### config.mk
export PLATFORM = ihp-sg13g2
export DESIGN_NAME = cache_op_controller
export DESIGN_NICKNAME = d
export VERILOG_FILES = /design/src/rtl/cache_pkg.sv /design/src/rtl/cache_key_matcher.sv /design/src/rtl/cache_op_controller.sv
export SDC_FILE = /design/constraint.sdc
export NUM_CORES = 1
export LEC_CHECK = 0
export BUFFER_PORTS_ARGS = -buffer_cell sg13g2_buf_2
export CELL_PAD_IN_SITES_DETAIL_PLACEMENT = 0
export CELL_PAD_IN_SITES_GLOBAL_PLACEMENT = 1
export CORE_AREA = 20 20 313 258
export DETAILED_ROUTE_END_ITERATION = 7
export DIE_AREA = 0 0 333 278
export GPL_ROUTABILITY_DRIVEN = 0
export PLACE_DENSITY = 0.93
export RECOVER_POWER = 100
export SLEW_MARGIN = 15
export SYNTH_ARGS = -nofsm -noshare
export SYNTH_HDL_FRONTEND = slang
export SYNTH_SLANG_ARGS = --single-unit
export TNS_END_PERCENT = 1
### constraint.sdc
create_clock -name clk -period 6.28 [get_ports clk]
set_input_delay 0.628 -clock clk [delete_from_list [all_inputs] [get_ports clk]]
set_output_delay 0.628 -clock clk [all_outputs]
set_load 0.01 [all_outputs]
### src/rtl/cache_pkg.sv
// Shared types and helpers for the key/value cell-array controller.
package cache_pkg;

    typedef enum logic [1:0] {
        OP_GET = 2'd0,
        OP_PUT = 2'd1,
        OP_DEL = 2'd2,
        OP_ILL = 2'd3
    } op_e;

    typedef enum logic [1:0] {
        ST_OK   = 2'd0,
        ST_MISS = 2'd1,
        ST_FULL = 2'd2,
        ST_ERR  = 2'd3
    } status_e;

    typedef enum logic [1:0] {
        S_IDLE,
        S_LOOKUP,
        S_EXEC,
        S_RESP
    } state_e;

    localparam int NUM_CELLS_DEF = 8;
    localparam int CNT_W         = $clog2(NUM_CELLS_DEF + 1);
    // Widest cell vector first_set() accepts; narrower vectors are zero-extended.
    localparam int MAX_CELLS     = 32;

    // Index of the lowest set bit; 0 when no bit is set.
    function automatic int first_set(input logic [MAX_CELLS-1:0] vec);
        first_set = 0;
        for (int i = MAX_CELLS - 1; i >= 0; i--) begin
            if (vec[i]) first_set = i;
        end
    endfunction

endpackage

### src/rtl/cache_key_matcher.sv
// Fully-associative key compare across all cells plus lowest-free-cell search.
module cache_key_matcher
    import cache_pkg::*;
#(
    parameter int NUM_CELLS = 8,
    parameter int KEY_WIDTH = 8,
    parameter int IDX_W     = $clog2(NUM_CELLS)
) (
    input  logic [KEY_WIDTH-1:0]           key_i,
    input  logic [NUM_CELLS*KEY_WIDTH-1:0] cell_key_i,
    input  logic [NUM_CELLS-1:0]           cell_used_i,
    output logic                           hit_o,
    output logic [IDX_W-1:0]               hit_idx_o,
    output logic                           free_o,
    output logic [IDX_W-1:0]               free_idx_o
);

    logic [NUM_CELLS-1:0] hit_vec;
    logic [NUM_CELLS-1:0] free_vec;

    always_comb begin
        hit_vec = '0;
        for (int i = 0; i < NUM_CELLS; i++) begin
            hit_vec[i] = cell_used_i[i] && (cell_key_i[i*KEY_WIDTH +: KEY_WIDTH] == key_i);
        end
        free_vec = ~cell_used_i;
    end

    // Lowest index wins, so pre-existing duplicate keys resolve deterministically.
    assign hit_o      = |hit_vec;
    assign hit_idx_o  = IDX_W'(first_set(MAX_CELLS'(hit_vec)));
    assign free_o     = |free_vec;
    assign free_idx_o = IDX_W'(first_set(MAX_CELLS'(free_vec)));

endmodule

### src/rtl/cache_op_controller.sv
// GET/PUT/DEL sequencer for a flat key/value cell array: IDLE -> LOOKUP -> EXEC -> RESP.
module cache_op_controller
    import cache_pkg::*;
#(
    parameter int NUM_CELLS   = 8,
    parameter int KEY_WIDTH   = 8,
    parameter int VALUE_WIDTH = 64
) (
    input  logic                             clk,
    input  logic                             rst,
    input  logic                             req_valid,
    output logic                             req_ready,
    input  logic [1:0]                       req_op,
    input  logic [KEY_WIDTH-1:0]             req_key,
    input  logic [VALUE_WIDTH-1:0]           req_value,
    output logic                             resp_valid,
    input  logic                             resp_ready,
    output logic [1:0]                       resp_status,
    output logic [VALUE_WIDTH-1:0]           resp_value,
    output logic [NUM_CELLS-1:0]             cell_write_op,
    output logic [KEY_WIDTH-1:0]             cell_key_in,
    output logic [VALUE_WIDTH-1:0]           cell_value_in,
    input  logic [NUM_CELLS*KEY_WIDTH-1:0]   cell_key_out,
    input  logic [NUM_CELLS*VALUE_WIDTH-1:0] cell_value_out,
    input  logic [NUM_CELLS-1:0]             cell_used,
    output logic [$clog2(NUM_CELLS+1)-1:0]   used_count
);

    localparam int IDX_W = $clog2(NUM_CELLS);
    localparam int CW    = $clog2(NUM_CELLS + 1);

    state_e                 state_q, state_d;
    op_e                    op_q, op_d;
    logic [KEY_WIDTH-1:0]   key_q, key_d;
    logic [VALUE_WIDTH-1:0] value_q, value_d;
    logic                   hit_q, hit_d, free_q, free_d;
    logic [IDX_W-1:0]       hit_idx_q, hit_idx_d, free_idx_q, free_idx_d;
    status_e                status_q, status_d;
    logic [VALUE_WIDTH-1:0] rvalue_q, rvalue_d;
    logic [NUM_CELLS-1:0]   wop_q, wop_d;
    logic [KEY_WIDTH-1:0]   wkey_q, wkey_d;
    logic [VALUE_WIDTH-1:0] wval_q, wval_d;
    logic [CW-1:0]          count_q, count_d;

    logic                   m_hit, m_free;
    logic [IDX_W-1:0]       m_hit_idx, m_free_idx;

    cache_key_matcher #(
        .NUM_CELLS (NUM_CELLS),
        .KEY_WIDTH (KEY_WIDTH),
        .IDX_W     (IDX_W)
    ) u_matcher (
        .key_i       (key_q),
        .cell_key_i  (cell_key_out),
        .cell_used_i (cell_used),
        .hit_o       (m_hit),
        .hit_idx_o   (m_hit_idx),
        .free_o      (m_free),
        .free_idx_o  (m_free_idx)
    );

    assign req_ready     = (state_q == S_IDLE) && !rst;
    assign resp_valid    = (state_q == S_RESP);
    assign resp_status   = status_q;
    assign resp_value    = rvalue_q;
    assign cell_write_op = wop_q;
    assign cell_key_in   = wkey_q;
    assign cell_value_in = wval_q;
    assign used_count    = count_q;

    always_comb begin
        // NOTE: every _d gets a default before the case so no path can infer a latch.
        state_d    = state_q;
        op_d       = op_q;
        key_d      = key_q;
        value_d    = value_q;
        hit_d      = hit_q;
        hit_idx_d  = hit_idx_q;
        free_d     = free_q;
        free_idx_d = free_idx_q;
        status_d   = status_q;
        rvalue_d   = rvalue_q;
        wop_d      = '0;
        wkey_d     = wkey_q;
        wval_d     = wval_q;
        count_d    = count_q;

        unique case (state_q)
            S_IDLE: begin
                if (req_valid && req_ready) begin
                    op_d    = op_e'(req_op);
                    key_d   = req_key;
                    value_d = req_value;
                    state_d = S_LOOKUP;
                end
            end
            S_LOOKUP: begin
                hit_d      = m_hit;
                hit_idx_d  = m_hit_idx;
                free_d     = m_free;
                free_idx_d = m_free_idx;
                state_d    = S_EXEC;
            end
            S_EXEC: begin
                status_d = ST_OK;
                rvalue_d = '0;
                if (key_q == '0 || op_q == OP_ILL) begin
                    status_d = ST_ERR;
                end else begin
                    unique case (op_q)
                        OP_GET: begin
                            if (hit_q) rvalue_d = cell_value_out[hit_idx_q*VALUE_WIDTH +: VALUE_WIDTH];
                            else       status_d = ST_MISS;
                        end
                        OP_PUT: begin
                            // A hit always overwrites in place, which keeps keys unique.
                            if (hit_q) begin
                                wop_d[hit_idx_q] = 1'b1;
                                wkey_d           = key_q;
                                wval_d           = value_q;
                            end else if (free_q) begin
                                wop_d[free_idx_q] = 1'b1;
                                wkey_d            = key_q;
                                wval_d            = value_q;
                                if (count_q != CW'(NUM_CELLS)) count_d = count_q + CW'(1);
                            end else begin
                                status_d = ST_FULL;
                            end
                        end
                        OP_DEL: begin
                            if (hit_q) begin
                                wop_d[hit_idx_q] = 1'b1;
                                wkey_d           = '0;
                                wval_d           = '0;
                                if (count_q != '0) count_d = count_q - CW'(1);
                            end else begin
                                status_d = ST_MISS;
                            end
                        end
                        default: status_d = ST_ERR;
                    endcase
                end
                state_d = S_RESP;
            end
            S_RESP: begin
                if (resp_ready) state_d = S_IDLE;
            end
            default: state_d = S_IDLE;
        endcase
    end

    // NOTE: state registers use non-blocking assignments so all flops update from pre-edge values.
    always_ff @(posedge clk or posedge rst) begin
        if (rst) begin
            state_q    <= S_IDLE;
            op_q       <= OP_GET;
            key_q      <= '0;
            value_q    <= '0;
            hit_q      <= 1'b0;
            hit_idx_q  <= '0;
            free_q     <= 1'b0;
            free_idx_q <= '0;
            status_q   <= ST_OK;
            rvalue_q   <= '0;
            wop_q      <= '0;
            wkey_q     <= '0;
            wval_q     <= '0;
            count_q    <= '0;
        end else begin
            state_q    <= state_d;
            op_q       <= op_d;
            key_q      <= key_d;
            value_q    <= value_d;
            hit_q      <= hit_d;
            hit_idx_q  <= hit_idx_d;
            free_q     <= free_d;
            free_idx_q <= free_idx_d;
            status_q   <= status_d;
            rvalue_q   <= rvalue_d;
            wop_q      <= wop_d;
            wkey_q     <= wkey_d;
            wval_q     <= wval_d;
            count_q    <= count_d;
        end
    end

endmodule

### ihp-sg13g2_excerpts/config.mk
# Excerpt of ihp-sg13g2/config.mk
# The design's config.mk overrides what is set with ?=.
export DONT_USE_CELLS += \
sg13g2_lgcp_1 \
sg13g2_sighold \
sg13g2_slgcp_1 \
sg13g2_dfrbp_2
export MIN_ROUTING_LAYER    ?= Metal2
export MAX_ROUTING_LAYER    ?= Metal5
### ihp-sg13g2_excerpts/tech.lef
# Excerpt of ihp-sg13g2/lef/sg13g2_tech.lef
LAYER Metal2
  TYPE ROUTING ;
  DIRECTION VERTICAL ;
  PITCH 0.48 ;
  WIDTH 0.20 ;
END Metal2
LAYER Metal3
  TYPE ROUTING ;
  DIRECTION HORIZONTAL ;
  PITCH 0.42 ;
  WIDTH 0.20 ;
END Metal3
LAYER Metal4
  TYPE ROUTING ;
  DIRECTION VERTICAL ;
  PITCH 0.48 ;
  WIDTH 0.20 ;
END Metal4
LAYER Metal5
  TYPE ROUTING ;
  DIRECTION HORIZONTAL ;
  PITCH 0.42 ;
  WIDTH 0.20 ;
END Metal5
# Excerpt of ihp-sg13g2/lef/sg13g2_stdcell.lef
SITE CoreSite
  CLASS CORE ;
  SIZE 0.48 BY 3.78 ;
END CoreSite
### ihp-sg13g2_excerpts/setRC.tcl
# Excerpt of ihp-sg13g2/setRC.tcl
# Resistance in kohm and capacitance in pF, per um of wire. Final timing uses extracted values instead.
set_layer_rc -layer Metal2 -resistance 2.53519E-03 -capacitance 1.69121E-04
set_layer_rc -layer Metal3 -resistance 1.54329E-03 -capacitance 1.82832E-04
set_layer_rc -layer Metal4 -resistance 6.31424E-04 -capacitance 1.66454E-04
set_layer_rc -layer Metal5 -resistance 6.84051E-04 -capacitance 8.57431E-05
set_wire_rc -signal -resistance 2.07259E-03 -capacitance 1.73072E-04
set_wire_rc -clock -resistance 2.48603E-03 -capacitance 1.44812E-04
### ihp-sg13g2_excerpts/cells.lib
/* Excerpt of the cell library that the flow read, with its values unchanged. Cells: for some kinds
   of gate, the type with the most instances after synthesis. It also covers part of the worst setup
   path after layout. Some of that path's arcs have their delay table, with only the index points
   near the path's slews and loads. Of an arc's conditions, only those that set its delay on the
   path are kept. Other cells, attributes and tables are omitted. */
/* ihp-sg13g2/lib/sg13g2_stdcell_typ_1p20V_25C.lib */
library (sg13g2_stdcell_typ_1p20V_25C) {
  delay_model : table_lookup;
  capacitive_load_unit (1,pf);
  leakage_power_unit : "1pW";
  time_unit : "1ns";
  voltage_unit : "1V";
  nom_temperature : 25;
  nom_voltage : 1.2;
  operating_conditions (sg13g2_stdcell_typ_1p20V_25C) {
    process : 1;
    temperature : 25;
    voltage : 1.2;
  }
  lu_table_template (TIMING_DELAY_7x7ds1) {
    variable_1 : input_net_transition;
    variable_2 : total_output_net_capacitance;
  }
  cell (sg13g2_a21oi_1) {
    area : 9.072;
    pin (Y) {
      direction : "output";
      function : "!((A1*A2)+B1)";
      timing () {
        related_pin : "B1";
        timing_sense : negative_unate;
        timing_type : combinational;
        when : "(A1 * !A2)";
        cell_rise (TIMING_DELAY_7x7ds1) {
          index_1 ("0.174, 0.3294, 0.6408");
          index_2 ("0.001, 0.0234");
          values ( \
            "0.0880628, 0.246723", \
            "0.110441, 0.306734", \
            "0.141166, 0.397947" \
          );
        }
      }
    }
    pin (A1) {
      direction : "input";
      capacitance : 0.00301392;
    }
    pin (A2) {
      direction : "input";
      capacitance : 0.00304949;
    }
    pin (B1) {
      direction : "input";
      capacitance : 0.00287829;
    }
  }
  cell (sg13g2_buf_1) {
    area : 7.2576;
    pin (X) {
      direction : "output";
      function : "A";
      timing () {
        related_pin : "A";
        timing_sense : positive_unate;
        timing_type : combinational;
        cell_fall (TIMING_DELAY_7x7ds1) {
          index_1 ("0.0186, 0.0966, 0.174");
          index_2 ("0.001, 0.0234, 0.039");
          values ( \
            "0.0526983, 0.107891, 0.142774", \
            "0.0854813, 0.142136, 0.177085", \
            "0.105421, 0.163464, 0.198522" \
          );
        }
      }
    }
    pin (A) {
      direction : "input";
      capacitance : 0.00226339;
    }
  }
  cell (sg13g2_dfrbpq_1) {
    area : 48.9888;
    cell_leakage_power : 510.516;
    pin (Q) {
      direction : "output";
      function : "IQ";
      timing () {
        related_pin : "CLK";
        timing_sense : non_unate;
        timing_type : rising_edge;
        cell_fall (TIMING_DELAY_7x7ds1) {
          index_1 ("0.0186, 0.0966");
          index_2 ("0.001, 0.0234, 0.039, 0.0648");
          values ( \
            "0.154285, 0.209118, 0.243731, 0.300859", \
            "0.191894, 0.246853, 0.281603, 0.338701" \
          );
        }
      }
    }
    pin (CLK) {
      direction : "input";
      capacitance : 0.00276968;
    }
    pin (D) {
      direction : "input";
      capacitance : 0.00141962;
    }
    pin (RESET_B) {
      direction : "input";
      capacitance : 0.00508666;
    }
    ff (IQ,IQN) {
      clear : "RESET_B'";
      clocked_on : "CLK";
      next_state : "D";
    }
  }
  cell (sg13g2_nand2_1) {
    area : 7.2576;
    cell_leakage_power : 81.2456;
    pin (Y) {
      direction : "output";
      function : "!(A*B)";
      timing () {
        related_pin : "A";
        timing_sense : negative_unate;
        timing_type : combinational;
        cell_fall (TIMING_DELAY_7x7ds1) {
          index_1 ("0.0966, 0.174, 0.3294");
          index_2 ("0.001, 0.0234, 0.039");
          values ( \
            "0.0529312, 0.165599, 0.230177", \
            "0.0657727, 0.201198, 0.27019", \
            "0.083334, 0.257155, 0.338092" \
          );
        }
      }
    }
    pin (A) {
      direction : "input";
      capacitance : 0.00288593;
    }
    pin (B) {
      direction : "input";
      capacitance : 0.00297812;
    }
  }
  cell (sg13g2_o21ai_1) {
    area : 9.072;
    cell_leakage_power : 126.64;
    pin (Y) {
      direction : "output";
      function : "!((A1+A2)*B1)";
      timing () {
        related_pin : "A1";
        timing_sense : negative_unate;
        timing_type : combinational;
        cell_rise (TIMING_DELAY_7x7ds1) {
          index_1 ("0.0966, 0.174, 0.3294");
          index_2 ("0.001, 0.0234");
          values ( \
            "0.0953483, 0.256032", \
            "0.113884, 0.283765", \
            "0.14018, 0.334521" \
          );
        }
      }
    }
    pin (A1) {
      direction : "input";
      capacitance : 0.00337155;
    }
    pin (A2) {
      direction : "input";
      capacitance : 0.0033406;
    }
    pin (B1) {
      direction : "input";
      capacitance : 0.00320963;
    }
  }
}
-- Use of the excerpt's cells after synthesis
- instances and area (cell ; number ; area (um^2)):
    dfrbpq_1 ; 234 ; 11463.4
    nand2_1 ; 230 ; 1669.2
    o21ai_1 ; 146 ; 1324.5
    a21oi_1 ; 76 ; 689.5
    buf_1 ; 58 ; 420.9
    other types (25) ; 506 ; 9559.8
    total ; 1250 ; 25127.4

-- Worst setup path after layout, arc by arc
With extracted wires. A load is pins plus wire; the timer also models wire resistance, so a delay can differ from the table's value at that load.
- path type: reg-to-reg
- clock arrival at the launching flip-flop: 0.2538 ns
- arc by arc (cell ; pins ; edges ; input wire delay (ns) ; slew at the input (ns) ; load capacitance (pF) ; arc delay (ns) ; arrival at the output (ns)):
    dfrbpq_1 ; CLK->Q ; rise->fall ; 0.0000 ; 0.0258 ; 0.0252 ; 0.2163 ; 0.4701
    nand2b_1 ; A_N->Y ; fall->fall ; 0.0002 ; 0.0830 ; 0.0535 ; 0.3086 ; 0.7789
    a21oi_1 ; B1->Y ; fall->rise ; 0.0006 ; 0.3097 ; 0.0150 ; 0.2274 ; 1.0070
    nand2_1 ; A->Y ; rise->fall ; 0.0002 ; 0.1902 ; 0.0160 ; 0.1607 ; 1.1678
    or3_1 ; A->X ; fall->fall ; 0.0002 ; 0.1311 ; 0.0399 ; 0.2834 ; 1.4514
    buf_1 ; A->X ; fall->fall ; 0.0017 ; 0.1395 ; 0.0204 ; 0.1460 ; 1.5991
    buf_1 ; A->X ; fall->fall ; 0.0003 ; 0.0729 ; 0.0238 ; 0.1323 ; 1.7317
    buf_1 ; A->X ; fall->fall ; 0.0005 ; 0.0801 ; 0.0217 ; 0.1304 ; 1.8626
    buf_1 ; A->X ; fall->fall ; 0.0003 ; 0.0758 ; 0.0277 ; 0.1424 ; 2.0053
    buf_1 ; A->X ; fall->fall ; 0.0004 ; 0.0920 ; 0.0364 ; 0.1688 ; 2.1745
    buf_1 ; A->X ; fall->fall ; 0.0004 ; 0.1180 ; 0.0241 ; 0.1495 ; 2.3244
    buf_1 ; A->X ; fall->fall ; 0.0002 ; 0.0815 ; 0.0299 ; 0.1499 ; 2.4746
    buf_1 ; A->X ; fall->fall ; 0.0002 ; 0.0986 ; 0.0299 ; 0.1572 ; 2.6320
    o21ai_1 ; A1->Y ; fall->rise ; 0.0001 ; 0.0987 ; 0.0043 ; 0.1193 ; 2.7513
- arrival time: 2.7513 ns
- data required time: 6.3985 ns
- slack: 3.6472 ns

==> results_dict.tcl <==
set metrics [dict create \
    slowest_stage "nand2b_1" \
    grt_pass1_vias 14810 \
    final_cell_count_no_fill 2170 \
    clkPwrFrac 0.215 \
    grt_overflow 0 \
    insertion_delay_ps 260 \
    leakage_nw 2390 \
    grt_use_total 0.128 \
    synth_compound_area_frac 0.0858 \
    max-vdd-ir-drop_v 0.0105 \
    combPwrFrac 0.312 \
    switching_power_mw 1.90 \
    metal4_length_um 3120 \
    synth_seq_area_share 0.456 \
    core-area_um2 68600 \
    synth_nets 1912 \
    max_stage_delay_ps 310 \
    clk_pin_slew_ps 30 \
    drtPass1Iterations 4 \
    critPathRequiredTime_ps 6400 \
    min_period_over_period 0.419 \
    switching_share 0.284 \
    drv_fanout 0 \
    path_buf_inv 8 \
    wirelength_um 94800 \
    viasPerCell 6.33 \
    drv_slew 0 \
    syn2layout_area_growth_pct 36.7 \
    utilization 0.500 \
    die-area_um2 92600 \
    cp_data_arrival_time_ps 2750 \
    layout_common_cells "buf_2, buf_1, dfrbpq_1" \
    clkSinkCount 234 \
    p_int_mw 4.79 \
    initial_utilization 0.366 \
    clock_tree.root_cell "buf_16" \
    setup_ws_ps 3650 \
    rsz0062_at_grt "false" \
    layout.nets 2830 \
    yosys.area_share.simple 0.125 \
    rows 62 \
    ctsResizeCount 0 \
    hold_viol_final 0 \
    path_class "reg -> reg" \
    fmax_mhz 380 \
    syn_avg_cell_area_um2 20.1 \
    max_slew.worst_pin.slew_ps 405 \
    power_frac_seq 0.473 \
    wl_per_cell_um 43.7 \
    drv_cap 0 \
    min_path_type "reg -> reg" \
    cp_top_family "buffers and inverters" \
    die_h_um 278 \
    cp-start-kind "flop" \
    cts_hold_buffers 0 \
    synth_comb_area_leader "multiplexers" \
    cts_htree_levels 3 \
    wl_metal2_um 44400 \
    dp_hpwl_um 83300 \
    outcome "complete, no violations" \
    finClkSkew_ps 7.95 \
    synth.area.mux_share 0.248 \
    cts_buffer_depth 3 \
    cts-buffers-inserted 39 \
    boundaryPins 814 \
    path_max_fanout 8 \
    drt_iter0_markers 763 \
    grt_max_degree 9 \
    dp_slack_ps 3760 \
    setup-violations-final 0 \
    cts_setup_buffers 0 \
    synth-seq-cells 234 \
    crit_chain "nand2b_1 > a21oi_1 > nand2_1 > or3_1 > buf_1 > buf_1 > buf_1 > buf_1 > buf_1 > buf_1 > buf_1 > buf_1 > o21ai_1" \
    yosys_warnings 1 \
    cts_tree "done" \
    die_w_um 333 \
    io_buffers 813 \
    taps 0 \
    synthXorXnorAreaFrac 0.0399 \
    netlist_area_um2 25100 \
    antenna_found_initial 2 \
    ant_nets 0 \
    drc_errors 0 \
    pwr_density_cell_nw_per_um2 195 \
    max_slew_margin 0.838 \
    fill_cells 3871 \
    setup_tns_ps 0 \
    synthCells 1250 \
    grt_first_pass_wirelength_um 130000 \
    placed_cells 2127 \
    cp_common_cell "buf_1" \
    min_period_ps 2630 \
    critPathCaptureType "flop" \
    hold_slack_ps 280 \
    drive_above_1_share 0.323 \
    dr_wl_metal3_um 46500 \
    synth_cell_types 30 \
    vias 13735 \
    final_common_cell "buf_2" \
]
metal layers:
layer | global-route usage | share of wire
Metal4 | 0.00680 | 0.033
Metal2 | 0.280 | 0.47
Metal3 | 0.225 | 0.49
Metal5 | 0.00509 | 0.0083
worst register-to-register path, stage delays in order (launching register included):
cell and delay, ps:
dfrbpq_1 220, nand2b_1 310, a21oi_1 230, nand2_1 160
or3_1 280, buf_1 150, buf_1 130, buf_1 130
buf_1 140, buf_1 170, buf_1 150, buf_1 150
buf_1 160, o21ai_1 120
power by group through the flow:
stage          clock (mW)  combinational, mW  sequential [mW]
4_1_cts              1.45               2.16             3.18
3_3_place_gp            0               2.11             3.16
3_5_place_dp            0               2.16             3.19
6_report             1.44               2.09             3.17
5_1_grt              1.51               2.28             3.21
2_1_floorplan           0               1.27             3.19
layout make-up:
| cell class | count | area (um^2) | area share |
|---|---|---|---|
| clock buffer | 42 | 1910 | 0.0555 |
| antenna | 1 | 5.44 | 0.000159 |
| sequential | 234 | 11500 | 0.334 |
| inverter | 12 | 65.3 | 0.00190 |
| timing repair buffer | 987 | 8360 | 0.243 |
| multi-input combinational | 894 | 12500 | 0.365 |
synthesized netlist by cell type (all sizes together):
library cell  number  area (um^2)
xor2              36          523
a21o               3         38.1
or3                4         50.8
a22oi              7         75.9
and4               5         72.6
a21oi             77          704
and2              66          599
or2                2         18.1
nand2b             4         36.3
buf              110         1050
nor4               8         87.1
nor2              19          138
nand3             14          127
nor2b              5         45.4
inv               12         65.3
o21ai            146         1320
mux2              75         1360
mux4             128         4880
nand4             12          131
and3               1         12.7
xnor2             33          479
a221oi             1         14.5
dfrbpq           234        11500
nor3              16          145
nand2            232         1690
metrics by stage:
stage	cell area [um^2]	power, mW
2_1_floorplan	25100	4.46
3_3_place_gp	32700	5.28
3_5_place_dp	32700	5.34
4_1_cts	34600	6.79
5_1_grt	34300	7.00
6_report	34300	6.70
sequential cells by signal, indices dropped and copies added, names as in the netlist, 4 cells and up:
register       flops
cell_key_in        8
key_q              8
resp_value        64
cell_write_op      8
cell_value_in     64
value_q           64
used_count         4
worst paths after layout:
kind / endpoint / slack, ps / depth (start not counted) / startpoint
setup / recovery: cell_value_in[23] / 3650 / 13 / state_q[0]
hold / removal: cell_value_in[20] / 280 / 2 / cell_value_in[20]
setup reg to reg: cell_value_in[23] / 3650 / 13 / state_q[0]
hold reg to reg: cell_value_in[20] / 280 / 2 / cell_value_in[20]
max in group asynchronous: resp_value[42] / 4220 / 8 / rst
min in group asynchronous: cell_key_in[6] / 690 / 2 / rst
kinds of logic (layout without fill, tap and decap cells):
kind of cell              after synthesis  after routing
AOI/OAI and AO/OA                     234            234
xor gates and xnor gates               69             69
buffers and inverters                 122           1041
DFF                                   234            234
muxes                                 203            203
other                                   0              1
and+or+nand+nor                       388            388
Note: power is estimated with default switching activity, not from simulation.
